$ cat src/rtl/core_pipe_fetch_ctrl_pkg.sv
// Shared definitions for the fetch sequencer: fetch granule size, the
// controller state encoding and the fill-size encoding driven by the
// halfword offset into the first fetched granule after a redirect.
package core_pipe_fetch_ctrl_pkg;

  localparam int CORE_FETCH_BYTES = 8;

  typedef enum logic [1:0] {
    FC_BOOT = 2'd0,
    FC_RUN  = 2'd1,
    FC_STOP = 2'd2
  } fc_state_e;

  // Encoded so that the value equals the halfword offset that produces it.
  typedef enum logic [1:0] {
    FILL_8 = 2'd0,
    FILL_6 = 2'd1,
    FILL_4 = 2'd2,
    FILL_2 = 2'd3
  } fill_size_e;

  function automatic fill_size_e fill_size_from_offset(input logic [1:0] offset);
    return fill_size_e'(offset);
  endfunction

endpackage

$ cat src/rtl/core_pipe_fetch_align.sv
// Response aligner: turns a 64-bit fetch response plus the halfword offset
// of the first useful instruction byte into a one-hot fill-size strobe and
// right-aligned fill data. Purely combinational.
//
// Ports:
//   en      in   response is to be written into the buffer this cycle
//   offset  in   halfword offset of the first useful halfword (0..3)
//   rdata   in   raw 64-bit response data
//   fill_2/4/6/8 out  one-hot fill-size strobe, all zero when en=0
//   data    out  rdata shifted right by 16*offset, zero when en=0
module core_pipe_fetch_align
  import core_pipe_fetch_ctrl_pkg::*;
(
  input  logic        en,
  input  logic [1:0]  offset,
  input  logic [63:0] rdata,
  output logic        fill_2,
  output logic        fill_4,
  output logic        fill_6,
  output logic        fill_8,
  output logic [63:0] data
);

  fill_size_e size;

  always_comb begin
    size   = fill_size_from_offset(offset);
    fill_2 = en && (size == FILL_2);
    fill_4 = en && (size == FILL_4);
    fill_6 = en && (size == FILL_6);
    fill_8 = en && (size == FILL_8);
    data   = en ? (rdata >> {offset, 4'b0000}) : 64'd0;
  end

endmodule

$ cat src/rtl/core_pipe_fetch_ctrl.sv
// Fetch sequencer between the instruction memory bus and the 12-byte fetch
// buffer. Issues 8-byte aligned requests when buffer space can be reserved,
// aligns responses into buffer fills, flushes on redirect while discarding
// stale in-flight responses, and halts fetching after a bus error.
//
// state | meaning
// BOOT  | one cycle after reset, no request issued
// RUN   | requests issued whenever space is reserved
// STOP  | bus error seen, no new requests until the next redirect
//
// Ports:
//   g_clk, g_resetn            clock, synchronous active-low reset
//   imem_req/gnt/addr          request handshake, addr 8-byte aligned
//   imem_recv/ack/rdata/error  response handshake, ack always 1
//   cf_req/target/ack          redirect, accepted in the cycle it is seen
//   buf_depth, buf_drain_bytes buffer occupancy and this cycle's drain
//   buf_flush, buf_fill_*      buffer flush, fill enable and size strobes
//   buf_data, buf_error        right-aligned fill data and error tag
module core_pipe_fetch_ctrl
  import core_pipe_fetch_ctrl_pkg::*;
#(
  parameter logic [63:0] RESET_PC        = 64'h0000_0000_8000_0000,
  parameter int          BUF_BYTES       = 12,
  parameter int          MAX_OUTSTANDING = 2
) (
  input  logic        g_clk,
  input  logic        g_resetn,
  output logic        imem_req,
  input  logic        imem_gnt,
  output logic [63:0] imem_addr,
  input  logic        imem_recv,
  output logic        imem_ack,
  input  logic [63:0] imem_rdata,
  input  logic        imem_error,
  input  logic        cf_req,
  input  logic [63:0] cf_target,
  output logic        cf_ack,
  input  logic [4:0]  buf_depth,
  output logic        buf_flush,
  output logic        buf_fill_en,
  output logic        buf_fill_2,
  output logic        buf_fill_4,
  output logic        buf_fill_6,
  output logic        buf_fill_8,
  output logic [63:0] buf_data,
  output logic        buf_error,
  input  logic [2:0]  buf_drain_bytes
);

  localparam logic [5:0] BUF_LIMIT = 6'(BUF_BYTES);
  localparam logic [1:0] MAX_OUT   = 2'(MAX_OUTSTANDING);
  localparam logic [63:0] FETCH_STEP = 64'(CORE_FETCH_BYTES);

  fc_state_e   state_q, state_d;
  logic [63:0] fetch_addr_q;
  logic [63:0] req_addr_q;
  logic [1:0]  offset_q;
  logic [1:0]  outstanding_q, outstanding_d;
  logic [1:0]  discard_q, discard_d;
  logic        req_hold_q;
  logic        pending_stale_q;

  logic        req_new;
  logic        gnt_acc;
  logic        recv_acc;
  logic        fill_active;
  logic [2:0]  outstanding_p1;
  logic [5:0]  space_need;
  logic        cf_target_unused;

  assign cf_target_unused = cf_target[0];

  // Space needed if one more request is granted: what stays after this
  // cycle's drain plus a full granule for every in-flight request.
  assign outstanding_p1 = {1'b0, outstanding_q} + 3'd1;
  assign space_need     = {1'b0, buf_depth} - {3'b000, buf_drain_bytes}
                        + {outstanding_p1, 3'b000};

  assign req_new = (state_q == FC_RUN) && !req_hold_q
                && (space_need <= BUF_LIMIT) && (outstanding_q < MAX_OUT);

  // A request once raised stays up with its original address until granted,
  // even if a redirect or error happens meanwhile.
  assign imem_req  = req_hold_q | req_new;
  assign imem_addr = req_hold_q ? req_addr_q : fetch_addr_q;
  assign imem_ack  = 1'b1;

  assign cf_ack    = cf_req;
  assign buf_flush = cf_req;

  assign gnt_acc  = imem_req & imem_gnt;
  assign recv_acc = imem_recv;

  assign fill_active = recv_acc && (discard_q == 2'd0) && !cf_req;
  assign buf_fill_en = fill_active;
  assign buf_error   = fill_active & imem_error;

  core_pipe_fetch_align u_align (
    .en     (fill_active),
    .offset (offset_q),
    .rdata  (imem_rdata),
    .fill_2 (buf_fill_2),
    .fill_4 (buf_fill_4),
    .fill_6 (buf_fill_6),
    .fill_8 (buf_fill_8),
    .data   (buf_data)
  );

  always_ff @(posedge g_clk) begin
    if (!g_resetn) state_q <= FC_BOOT;
    else           state_q <= state_d;
  end

  always_comb begin
    state_d = state_q;
    case (state_q)
      FC_BOOT: state_d = FC_RUN;
      FC_RUN:  if (fill_active && imem_error) state_d = FC_STOP;
      FC_STOP: state_d = FC_STOP;
      default: state_d = FC_BOOT;
    endcase
    if (cf_req) state_d = FC_RUN;
  end

  always_comb begin
    outstanding_d = outstanding_q;
    if (gnt_acc && !recv_acc)      outstanding_d = outstanding_q + 2'd1;
    else if (!gnt_acc && recv_acc) outstanding_d = outstanding_q - 2'd1;

    // On redirect everything still in flight next cycle is stale. A stale
    // pending request joins the discard count only once it is granted.
    discard_d = discard_q;
    if (cf_req) begin
      discard_d = outstanding_d;
    end else begin
      if (recv_acc && (discard_q != 2'd0)) discard_d = discard_d - 2'd1;
      if (gnt_acc && pending_stale_q)      discard_d = discard_d + 2'd1;
    end
  end

  always_ff @(posedge g_clk) begin
    if (!g_resetn) begin
      fetch_addr_q    <= {RESET_PC[63:3], 3'b000};
      offset_q        <= RESET_PC[2:1];
      req_addr_q      <= 64'd0;
      req_hold_q      <= 1'b0;
      pending_stale_q <= 1'b0;
      outstanding_q   <= 2'd0;
      discard_q       <= 2'd0;
    end else begin
      req_hold_q    <= imem_req & ~imem_gnt;
      req_addr_q    <= imem_addr;
      outstanding_q <= outstanding_d;
      discard_q     <= discard_d;
      if (cf_req) begin
        fetch_addr_q    <= {cf_target[63:3], 3'b000};
        offset_q        <= cf_target[2:1];
        pending_stale_q <= imem_req & ~imem_gnt;
      end else begin
        // fetch_addr already points at the redirect target when a stale
        // request is granted, so only fresh grants advance it.
        if (gnt_acc && !pending_stale_q) fetch_addr_q <= fetch_addr_q + FETCH_STEP;
        if (gnt_acc)                     pending_stale_q <= 1'b0;
        if (fill_active)                 offset_q <= 2'd0;
      end
    end
  end

endmodule

$ cat config.mk
export PLATFORM = ihp-sg13g2
export DESIGN_NAME = core_pipe_fetch_ctrl
export DESIGN_NICKNAME = d
export VERILOG_FILES = /design/src/rtl/core_pipe_fetch_ctrl_pkg.sv /design/src/rtl/core_pipe_fetch_align.sv /design/src/rtl/core_pipe_fetch_ctrl.sv
export SDC_FILE = /design/constraint.sdc
export NUM_CORES = 1
export LEC_CHECK = 0
export ABC_AREA = 0
export BUFFER_PORTS_ARGS = -buffer_cell sg13g2_buf_2
export CORE_ASPECT_RATIO = 1.5
export CORE_UTILIZATION = 49
export CTS_BUF_LIST = sg13g2_buf_8
export DETAILED_ROUTE_END_ITERATION = 8
export PLACE_DENSITY = 0.8
export REMOVE_ABC_BUFFERS = 1
export SYNTH_ARGS = -nofsm -noshare
export SYNTH_HDL_FRONTEND = slang
export SYNTH_SLANG_ARGS = --single-unit
$ cat constraint.sdc
create_clock -name g_clk -period 1.57 [get_ports g_clk]
set_clock_uncertainty 0.1 [all_clocks]
set_input_delay 0.314 -clock g_clk [delete_from_list [all_inputs] [get_ports g_clk]]
set_output_delay 0.314 -clock g_clk [all_outputs]
set_load 0.02 [all_outputs]
Yosys cells after proc, flatten, opt, wreduce, memory -nomap -nowiden
Index checks and enable logic that the tools add are counted.
Widths: inputs -> output; s select.

operators by class
  bitwise logic cells = 6
  equal/unequal tests = 7
  multiplexer cells = 17
  magnitude comparators = 2
  $add $sub $neg = 8
  shift operators = 1
  reductions and logical operators = 28

operator list
  kind                   count
  $mux 64                4
  $add 64x4->64 const B  1
  $shr 64x6->64          1
  $mux 2                 9
  $logic_and 1x1->1      15
  $reduce_bool 2->1      4
  $add 6x6->6            1
  $eq 2x2->1 const B     3
  $le 6x4->1 const B     1
  $logic_not 2->1        3
  $pmux 2 s3             1
  $sub 5x3->6            1
  $logic_not 1->1        5
  $add 2x1->2 const B    2
  $eq 2x1->1 const B     2
  $sub 2x1->2 const B    2
  $add 2x1->3 const B    1
  $and 1x1->1            3
  $mux 1                 3
  $ne 3x2->1 const B     1
  $lt 2x2->1 const B     1
  $ne 2x1->1 const B     1
  $not 1->1              2
  $reduce_or 2->1        1
  $or 1x1->1             1

word-level totals
  output and inout bits = 138
  word-level logic and storage cells = 79
  register bits after elaboration = 138

Logic depth before layout (Yosys ltp)
Gate-level depths: netlist of the first run.

  depth after elaboration = 12
  depth in mapped cells = 11

Hierarchy
Synthesis of the first run repeated with hierarchy kept, for this count alone.

second synthesis, totals
  cell total of the unflattened synthesis = 1081
  area, all modules = 16041.0 um2

modules (own cells, without submodules)
  module                 instances  seq. area each (um2)  area an instance (um2)  cells an instance
  core_pipe_fetch_ctrl   1          6613.5                13923.6                 859
  core_pipe_fetch_align  1          0.0                   2117.4                  222

Worst setup path before layout of the first run
OpenSTA, ideal clock, no wires.

  kind = in2out
  start point = input port imem_recv
  end point = output port buf_data[54]
  setup slack = -0.176 ns
  stages = 9
  required time = 1.156 ns
  data arrival time = 1.332 ns
  path through = nor2b_1 > nand3_1 > buf_4 > inv_1 > nand2_1 > buf_2 > nor2_2 > buf_2 > and2_1

on the way
  word-level cells in the longest chain between the ends = 3

RTL lines
  item                            RTL line                     RTL
  from (decl)                     core_pipe_fetch_ctrl.sv:31   input logic imem_recv,
  $logic_and 1x1->1 (2 in a row)  core_pipe_fetch_ctrl.sv:94   assign fill_active = recv_acc && (discard_q == 2'd0) && !cf_req;
  net buf_fill_en                 core_pipe_fetch_ctrl.sv:40   output logic buf_fill_en,
  $mux 64                         core_pipe_fetch_align.sv:32  data = en ? (rdata >> {offset, 4'b0000}) : 64'd0;
  to (decl)                       core_pipe_fetch_ctrl.sv:45   output logic [63:0] buf_data,

The timed path passes the listed nets, and every way through them passes these cells.

Worst setup path after layout of the first run
  start point = register discard_q[1]
  end point = output port buf_data[51]

on the way
  word-level cells in the longest chain between the ends = 4

RTL lines
  item                            RTL line                     RTL
  from (decl)                     core_pipe_fetch_ctrl.sv:59   logic [1:0] discard_q, discard_d;
  from (signal assigned)          core_pipe_fetch_ctrl.sv:154  discard_q <= discard_d;
  $logic_not 2->1                 core_pipe_fetch_ctrl.sv:94
  $logic_and 1x1->1 (2 in a row)  core_pipe_fetch_ctrl.sv:94
  $mux 64                         core_pipe_fetch_align.sv:32

No other way between the ends.

==> results.toml, run 1 <==
[die]
ios = 280
die_x_um = 177
die_area_um2 = 44100
die_h_um = 249
start_util_pct = 49.6
rows = 56
fp.coreArea_um2 = 30100
taps = 0

[synth]
synthDistinctLibCells = 35
yosysMostFrequentCell = "dfrbpq_1"
synth_comb_area_leader = "simple AND/OR/NAND/NOR gates"
netlist_area_um2 = 14900
synth_area_leaders = "dfrbpq_1 44%, mux2_1 10%, and2_1 6.5%"
synth_ff_type = "dfrbpq_1"
ys.warnings.count = 1
synthSimpleGateAreaFrac_pct = 23.2
synth_top_area_share_pct = 44.3
synth_xor_xnor_area_share_pct = 5.94
synth_compound_area_share_pct = 10.4
syn_inst = 920
yosysTopAreaCell = "dfrbpq_1"
ys_seq_elements = 135
syn_avg_cell_area_um2 = 16.2
seq_area_frac_synth_pct = 44.3
netlist_top_cells_count = "135 x dfrbpq_1, 107 x and2_1, 86 x nor2_1"
synthMuxAreaShare_pct = 10.1

[pwr]
power.total_mw = 9.68
p_leak_nw = 698
vdd_drop_max_uv = 9720
power_density_nw_per_um2 = 438

[grt]
antenna_found_initial = 0
overflow = 0
grt_max_degree = 17
first_global_vias = 8340
grt_pass1_wl_mm = 58.6
grt_use_total_pct = 11.6

[setup_path]
cpPeakStageDelay_ns = 0.20
crit_type = "reg -> out"
required_ns = 1.16
cp_common_cell = "buf_8"
end_kind = "primary output"
worst_setup_path_start_kind = "register"
cp.arrival_ns = 1.34
crit_slowest_cell = "dfrbpq_2"
rrSetupSlack_ns = -0.05
worstPathMaxFanout = 8
worstPathCellList = "inv_2, nand3_1, inv_1, nand2_2, nor2_2, buf_8, and2_1, buf_8"

[sta]
min_period_ns = 1.75
worst_pin_slew_ns = 0.345
grt_setup_unrepaired = "yes"
slew_headroom_pct = 86.2
drv_slew = 0
drv_fanout = 1
fmax_ghz = 0.571
setup_violations = 76
finalSetupTns_ns = -5.58
finalHoldViolations = 0
fin_crit_sh_pct = 112
final.setup.worst_slack_ns = -0.181

[placed_design]
dp_cells = 1433
place_hpwl_mm = 30.6
preCtsSetupSlack_ns = -0.463
routabilityCongestion = 0.557
placed_area_um2 = 19200
port_buffers = 277

[drt]
vias_per_cell = 5.64
postRouteAntennaNets = 0
wl_mm = 40.7
first_pass_iters = 5
drc = 0
wl_per_cell_um = 26.6
drt_iter0_markers = 577
vias = 8635

[clock_tree]
path_clk_slew_ns = 0.02
root_buffer = "buf_8"
cts_buffers = 49
htree_num_levels = 5
clock_sinks = 135
cts_buffer_depth = 3
cts_tree = "built"
clk-insertion-delay-late_ns = 0.30

[finish]
syn_to_final_growth_pct = 48.2
final_cells = 1531
n_antenna_cell = 0
num-nets-final = 1668
final_area_um2 = 22100
n_fill_cell = 1254
drive_gt1_share_pct = 32.7

[min_path]
hold_class = "in -> reg"

[status]
status = "finished with violations"
violations = "max-fanout violations, negative setup slack"

[flow_run]
maxCapViolCount = 0
## critical path, delay by kind of cell (launching register included)
family | cells | cell delay [ns]
buffers and inverters | 4 | 0.36
flip-flops | 1 | 0.20
AND/OR/NAND/NOR | 4 | 0.47
## metrics by stage
step           util [%]  hold slack [ns]
2_1_floorplan         -            0.205
3_3_place_gp       63.9            0.236
3_5_place_dp       63.9            0.237
4_1_cts            70.9           0.0665
5_1_grt            73.5           0.0675
6_report           73.5           0.0870
## cells by family after synthesis
group           Yosys count
mux                      83
compound gates          166
buf+inv                 102
flops                   135
simple gates            372
xor+xnor                 61
other cells               1
## metal layers
metal	track usage [%]	up-vias	part of all wire [%]	routed length [µm]
Metal5	0	-	0.15	61
Metal4	0.705	9	6.5	2660
Metal3	16.0	373	40	16400
Metal2	31.1	3927	53	21600
Metal1	-	4326	-	-
## sequential cells by signal, summed over array words and instances (netlist names)
| name | count |
|---|---|
| state_q | 2 |
| req_addr_q | 64 |
| pending_stale_q | 1 |
| fetch_addr_q | 61 |
| discard_q | 2 |
| req_hold_q | 1 |
| outstanding_q | 2 |
| offset_q | 2 |
## cell usage in the layout, fill, tap and decap left out, types with 3 or more instances in the layout
| master | instances |
|---|---|
| nor2_1 | 71 |
| dfrbpq_2 | 5 |
| and4_1 | 4 |
| nand2_1 | 42 |
| a22oi_1 | 19 |
| and2_1 | 104 |
| buf_1 | 147 |
| nor2_2 | 18 |
| o21ai_1 | 74 |
| nor3_1 | 8 |
| a21oi_1 | 64 |
| and3_1 | 3 |
| a21oi_2 | 6 |
| and2_2 | 3 |
| nand3_1 | 19 |
| xor2_1 | 11 |
| nand4_1 | 17 |
| buf_8 | 104 |
| tiehi | 136 |
| buf_4 | 12 |
| nand2b_1 | 7 |
| nand2_2 | 7 |
| buf_2 | 279 |
| nor3_2 | 39 |
| buf_16 | 8 |
| mux2_1 | 83 |
| dfrbpq_1 | 130 |
| xnor2_1 | 50 |
| nor4_2 | 13 |
| nor2b_1 | 3 |
| inv_1 | 26 |
| or2_1 | 4 |
## layout make-up
cell class / instances / area (µm²) / area share [%]
inverters: 21 / 118 / 0.533
flip-flops and latches: 135 / 6620 / 30.0
tie cells: 136 / 987 / 4.46
multi-input cells: 682 / 7750 / 35.1
clock inverters: 7 / 38.1 / 0.172
clock buffers: 49 / 1160 / 5.23
repair buffers: 501 / 5430 / 24.6
## repair_timing
item / CTS / global route
gates resized for setup: 94 / 86
setup endpoints to repair: 146 / 145
setup buffers: 26 / 28
pin swaps: 44 / 72
hold buffers: 0 / 0
## power breakdown
group	switching, mW	internal (mW)	total, mW
Sequential	0.0731	4.88	4.95
Combinational	0.687	0.609	1.30
Clock	1.14	2.29	3.43
## final timing paths
check                                      from          endpoint  cells past startpoint
worst min register to register    req_addr_q[2]     req_addr_q[2]                      2
worst max register to register  fetch_addr_q[3]  fetch_addr_q[61]                     11
worst min-delay path              cf_target[56]  fetch_addr_q[56]                      3
worst max-delay path               discard_q[1]      buf_data[51]                      8
Power figures use the tool's default switching activity.
==> inputs of run 2 (changes only) <==
--- a/config.mk
+++ b/config.mk
@@ -12,7 +12,7 @@
 export CTS_BUF_LIST = sg13g2_buf_8
 export DETAILED_ROUTE_END_ITERATION = 8
 export PLACE_DENSITY = 0.8
-export REMOVE_ABC_BUFFERS = 1
+export SLEW_MARGIN = 10
 export SYNTH_ARGS = -nofsm -noshare
 export SYNTH_HDL_FRONTEND = slang
 export SYNTH_SLANG_ARGS = --single-unit
==> run 2 against run 1 <==
- the run still ends with max-fanout violations, negative setup slack unresolved
- worst hold slack got worse by 0.0037 ns
- setup slack worse by 0.00075 ns
- power up 1.7%
- final cell count rose by 0.52%
- sequential share of layout area fell by 0.97 points
- fmax about the same
- utilization grew 2.5 points
- largest cell class unchanged
- highest routed layer unchanged
==> results.toml, run 2 (synthesis results as in run 1) <==
[status]
status = "finished with violations"
violations = "max-fanout violations, negative setup slack"

[pwr]
p_leak_nw = 678
vdd_drop_max_uv = 7770
power_density_nw_per_um2 = 430

[sta]
drv_fanout = 1
finalHoldViolations = 0
final.setup.worst_slack_ns = -0.181
worst_pin_slew_ns = 0.324
fin_crit_sh_pct = 112
grt_setup_unrepaired = "yes"
fmax_ghz = 0.571
setup_violations = 101
slew_headroom_pct = 87.1
drv_slew = 0
min_period_ns = 1.75

[die]
start_util_pct = 49.6
die_h_um = 249
fp.coreArea_um2 = 30100
die_area_um2 = 44100
ios = 280
taps = 0
rows = 56
die_x_um = 177

[setup_path]
crit_type = "reg -> out"
cp.arrival_ns = 1.34
worstPathMaxFanout = 4
worst_setup_path_start_kind = "register"
required_ns = 1.16
cpPeakStageDelay_ns = 0.18
end_kind = "primary output"
rrSetupSlack_ns = -0.16
crit_slowest_cell = "dfrbpq_2"
critical_path.top_delay_family = "simple AND/OR/NAND/NOR gates"
worstPathCellList = "nor2b_2, nand3_1, buf_4, inv_4, nand2_2, nor2_2, buf_1, and2_2, buf_8"
critPathBufInv = 4

[grt]
antenna_found_initial = 0
grt_max_degree = 17
overflow = 0
grt_pass1_wl_mm = 57.4
first_global_vias = 8409
grt_use_total_pct = 11.3

[drt]
wl_mm = 43.9
first_pass_iters = 7
postRouteAntennaNets = 0
metal3_length_mm = 17.3
vias = 8910
drt_iter0_markers = 726
wl_metal2_mm = 23.3
wl_metal4_mm = 3.32
drc = 0
vias_per_cell = 5.79
wl_per_cell_um = 28.5

[clock_tree]
path_clk_slew_ns = 0.02
htree_num_levels = 5
clk-insertion-delay-late_ns = 0.30
clock_sinks = 135
cts_tree = "built"
cts_buffers = 49
cts_hold_buf = 0
cts_buffer_depth = 3
root_buffer = "buf_8"

[finish]
syn_to_final_growth_pct = 53.3
final_area_um2 = 22900
n_antenna_cell = 0
top_register = "req_addr_q"
layout_commonest_cell = "buf_2"
num-nets-final = 1676
drive_gt1_share_pct = 34.2
largest_register_ffs = 64
final_cell_mix = "259 x buf_2, 154 x buf_1, 136 x tiehi"
top_regs = "req_addr_q: 64 flops, fetch_addr_q: 61 flops"
utilization_pct = 76.0

[min_path]
hold_class = "in -> reg"

[placed_design]
routabilityCongestion = 0.525
port_buffers = 277
placed_area_um2 = 19200
place_hpwl_mm = 29.9

[flow_run]
maxCapViolCount = 0
==> run 2: cell count changes in the layout (fill, tap and decap cells not counted), moves of 6 or more <==
| cell | change |
|---|---|
| nand2_1 | +6 |
| buf_1 | +7 |
| buf_4 | -6 |
| buf_16 | +12 |
| nor2_1 | -17 |
| buf_8 | +15 |
| nor2_2 | +17 |
| and2_2 | +9 |
| buf_2 | -20 |
| nand2_2 | -6 |
| and2_1 | -9 |
==> run 2: through the flow <==
| step | hold WS, ns | std cells | worst slack [ns] | total power, mW | setup TNS, ns |
|---|---|---|---|---|---|
| floorplan | 0.205 | 1055 | 0.00320 | 5.60 | 0 |
| global placement | 0.218 | 1424 | -0.237 | 6.07 | -11.08 |
| finish | 0.0832 | 1539 | -0.181 | 9.84 | -8.17 |
| detailed placement | 0.232 | 1424 | -0.278 | 6.09 | -13.22 |
| global route | 0.0683 | 1539 | -0.286 | 10.1 | -18.37 |
| CTS | 0.0602 | 1506 | -0.0997 | 9.61 | -3.05 |
==> run 2: repair_timing <==
item | in CTS | in global routing
setup buffers | 27 | 39
resized for setup | 91 | 154
pin swaps | 48 | 99
endpoints found under the setup margin | 154 | 160
==> run 2: worst paths after layout <==
path | cells after the start | endpoint | start
min | 3 | fetch_addr_q[63] | cf_target[63]
max | 9 | buf_data[58] | discard_q[0]
min reg2reg | 2 | req_addr_q[0] | req_addr_q[0]
max reg2reg | 10 | fetch_addr_q[56] | fetch_addr_q[27]
==> run 2: cell type report <==
type	instances	area (µm²)
multi-input cells	682	7820
fillers	1181	7210
flip-flops and latches	135	6630
repair buffers	509	6110
clock buffers	49	1160
tie cells	136	987
inverters	21	129
clock inverters	7	38.1
==> run 2: report_power, final <==
part           switching [mW]  internal (mW)
Clock                    1.18           2.29
Sequential             0.0739           4.88
Combinational           0.734          0.684
==> run 2: routing by layer <==
layer,GRT usage (%),share of wire (%)
Metal2,30.0,53
Metal5,0,0.14
Metal3,16.5,39
Metal4,0.131,7.6
==> run 2: worst min-delay path, stage by stage <==
cell	delay, ns
buf_2	0.06
nand2_1	0.03
o21ai_1	0.04
==> inputs of run 3 (changes only) <==
--- a/config.mk
+++ b/config.mk
@@ -5,13 +5,13 @@
 export SDC_FILE = /design/constraint.sdc
 export NUM_CORES = 1
 export LEC_CHECK = 0
-export ABC_AREA = 0
+export ABC_AREA = 1
 export BUFFER_PORTS_ARGS = -buffer_cell sg13g2_buf_2
 export CORE_ASPECT_RATIO = 1.5
 export CORE_UTILIZATION = 49
 export CTS_BUF_LIST = sg13g2_buf_8
 export DETAILED_ROUTE_END_ITERATION = 8
-export PLACE_DENSITY = 0.8
+export PLACE_DENSITY = 0.79
 export SLEW_MARGIN = 10
 export SYNTH_ARGS = -nofsm -noshare
 export SYNTH_HDL_FRONTEND = slang
==> run 3 against run 2 <==
- the flow still finishes with violations (max-fanout violations, negative setup slack)
- synthesized cell count is 29% higher
- setup slack got worse by 0.59 ns
- flip-flop and latch count unchanged
- wire length increased by 43%
- critical endpoint is now fetch_addr_q[62]
- utilization grew 5.0 points
- fmax is 25% lower
- critical path depth is 9 higher
- worst hold slack worse by 0.014 ns
- critical path type is now reg -> reg
- synthesized area is 3.8% higher
- die area up 3.2%
- register-to-register slack worse by 0.61 ns
- largest cell class unchanged
- clock power is 3% higher
- highest routed layer unchanged
==> results.toml, run 3 <==
[sta]
drv_fanout = 1
worst_pin_slew_ns = 0.267
grt_setup_unrepaired = "yes"
drv_slew = 0
setup_violations = 140
finalSetupTns_ns = -45.61
slew_headroom_pct = 89.3
final.setup.worst_slack_ns = -0.771
fmax_ghz = 0.427
min_period_ns = 2.34
finalHoldViolations = 0
fin_crit_sh_pct = 149

[clock_tree]
clk-insertion-delay-late_ns = 0.31
cts_buffer_depth = 3
cts_buffers = 49
path_clk_slew_ns = 0.03
root_buffer = "buf_8"
cts_hold_buf = 0
htree_num_levels = 5
cts_tree = "built"
clock_sinks = 135

[grt]
overflow = 0
antenna_found_initial = 0
grt_pass1_wl_mm = 78.5
grt_max_degree = 17
first_global_vias = 10700
grt_use_total_pct = 14.9

[synth]
synth_top_area_share_pct = 42.7
synthDistinctLibCells = 34
synth_ff_type = "dfrbpq_1"
netlist_area_um2 = 15500
synth_area_leaders = "dfrbpq_1 43%, nor2_1 13%, a21oi_1 6.4%"
netlist_top_cells_count = "269 x nor2_1, 135 x dfrbpq_1, 112 x nand2_1"
yosysTopAreaCell = "dfrbpq_1"
syn_inst = 1183
seq_area_frac_synth_pct = 42.7
ys.warnings.count = 1
syn_avg_cell_area_um2 = 13.1
yosysMostFrequentCell = "nor2_1"
ys_seq_elements = 135

[pwr]
switchingPower_mw = 2.44
vdd_drop_max_uv = 8250
p_clk_share_pct = 34.2
p_int_mw = 8.06
p_seq_share_pct = 47.7
p_leak_nw = 643
swShare_pct = 23.2
combPwrFrac_pct = 18.1
power_density_nw_per_um2 = 416

[setup_path]
worst_r2r_startpoint = "fetch_addr_q[6]"
cp.arrival_ns = 2.43
reg2reg_depth = 18
crit_slowest_cell = "dfrbpq_1"
worstPathMaxFanout = 4
rrSetupSlack_ns = -0.77
critPathBufInv = 4
crit_type = "reg -> reg"
r2r_end = "fetch_addr_q[62]"
end_kind = "register"
cp_common_cell = "nor3_2"
worstPathCellList = "inv_1, nor3_2, nand4_1, nor3_2, nand4_1, buf_2, nor3_2, nand4_1, buf_2, nor3_2, nand3_1, buf_4, nor3_2, nand2_1, nand2_1, nand3_1, nand2_2, a21oi_2"
worst_setup_path_start_kind = "register"
cpPeakStageDelay_ns = 0.20
required_ns = 1.66
critical_path.top_delay_family = "simple AND/OR/NAND/NOR gates"

[flow_run]
maxCapViolCount = 0

[placed_design]
place_hpwl_mm = 35.3
routabilityCongestion = 0.644
port_buffers = 277

[finish]
layout_commonest_cell = "buf_2"
n_antenna_cell = 0
top_regs = "req_addr_q: 64 flops, fetch_addr_q: 61 flops"
top_register = "req_addr_q"
drive_gt1_share_pct = 33.3
syn_to_final_growth_pct = 62.9
num-nets-final = 2046
utilization_pct = 81.1
largest_register_ffs = 64
final_cell_mix = "256 x buf_2, 223 x buf_1, 198 x nor2_1"

[die]
rows = 57
die_area_um2 = 45500
taps = 0
start_util_pct = 49.8
fp.coreArea_um2 = 31100
die_x_um = 180
die_h_um = 253
ios = 280

[drt]
postRouteAntennaNets = 0
vias = 12300
wl_per_cell_um = 32.9
drt_iter0_markers = 1458
drc = 0
wl_mm = 62.8
first_pass_iters = 5
vias_per_cell = 6.46

[min_path]
holdPathStages = 2
hold_end = "req_hold_q"
hp-start = "imem_gnt"
hold_class = "in -> reg"

[status]
status = "finished with violations"
violations = "max-fanout violations, negative setup slack"
run 3: worst max path at each step:
| stage | startpoint | end | slack [ns] | cells past startpoint |
|---|---|---|---|---|
| after CTS | fetch_addr_q[4] | fetch_addr_q[58] | -0.49 | 17 |
| after global routing | fetch_addr_q[6] | fetch_addr_q[47] | -0.92 | 17 |
| after floorplan | fetch_addr_q[3] | fetch_addr_q[62] | -0.55 | 17 |
| final | fetch_addr_q[6] | fetch_addr_q[62] | -0.77 | 18 |
| after global placement | fetch_addr_q[5] | fetch_addr_q[62] | -0.52 | 16 |
| after detailed placement | fetch_addr_q[5] | fetch_addr_q[62] | -0.58 | 16 |
run 3: worst reg2reg max path, stage by stage, from the launching register on:
cell and delay, ns:
dfrbpq_1 0.20, inv_1 0.09, nor3_2 0.14, nand4_1 0.20, nor3_2 0.16, nand4_1 0.16, buf_2 0.12, nor3_2 0.10
nand4_1 0.12, buf_2 0.12, nor3_2 0.10, nand3_1 0.10, buf_4 0.10, nor3_2 0.13, nand2_1 0.07, nand2_1 0.04
nand3_1 0.09, nand2_2 0.05, a21oi_2 0.05
run 3: kinds of logic after synthesis:
group	Yosys count	share of synthesized area, %
AOI/OAI and AO/OA	265	17.1
xor gates and xnor gates	19	1.78
buffers and inverters	176	7.56
DFF	135	42.7
muxes	1	0.117
other	1	0.0469
and+or+nand+nor	586	30.7
run 3: layout make-up:
cell class,count,area [µm²]
clock buffers,49,1160
clock inverters,7,38.1
fillers,1079,5900
inverters,92,597
multi-input cells,871,8370
flip-flops and latches,135,6630
tie cells,136,987
repair buffers,619,7460
run 3: power by group through the flow:
stage | combinational, mW | sequential [mW] | clock [mW]
after floorplan | 0.762 | 5.01 | 0
after global placement | 1.31 | 5.01 | 0
final | 1.90 | 5.00 | 3.59
after global routing | 2.00 | 5.01 | 3.74
after detailed placement | 1.33 | 5.02 | 0
after CTS | 1.59 | 4.99 | 3.49
run 3: per-layer routing:
layer	up-vias	global-route usage, %	wire, µm
Metal2	5647	40.3	29100
Metal5	-	0	161
Metal3	1273	19.3	22300
Metal4	53	2.92	11200
Metal1	5356	-	-
run 3: what timing repair did:
action                     in CTS  in global routing
resized for setup             221                170
pin swaps                      36                 56
setup endpoints to repair     186                192
setup buffers                  84                 63
gates cloned                    0                  0
hold endpoints to repair        0                  0
run 3: stage by stage:
stage	hold WS, ns	setup slack [ns]	cells	area, µm²	power (mW)
after global placement	0.167	-0.522	1758	20500	6.32
after floorplan	0.156	-0.552	1318	16800	5.77
after detailed placement	0.171	-0.581	1759	20500	6.35
after global routing	0.0519	-0.920	1909	25200	10.8
final	0.0692	-0.771	1909	25200	10.5
after CTS	0.0417	-0.492	1879	23800	10.1
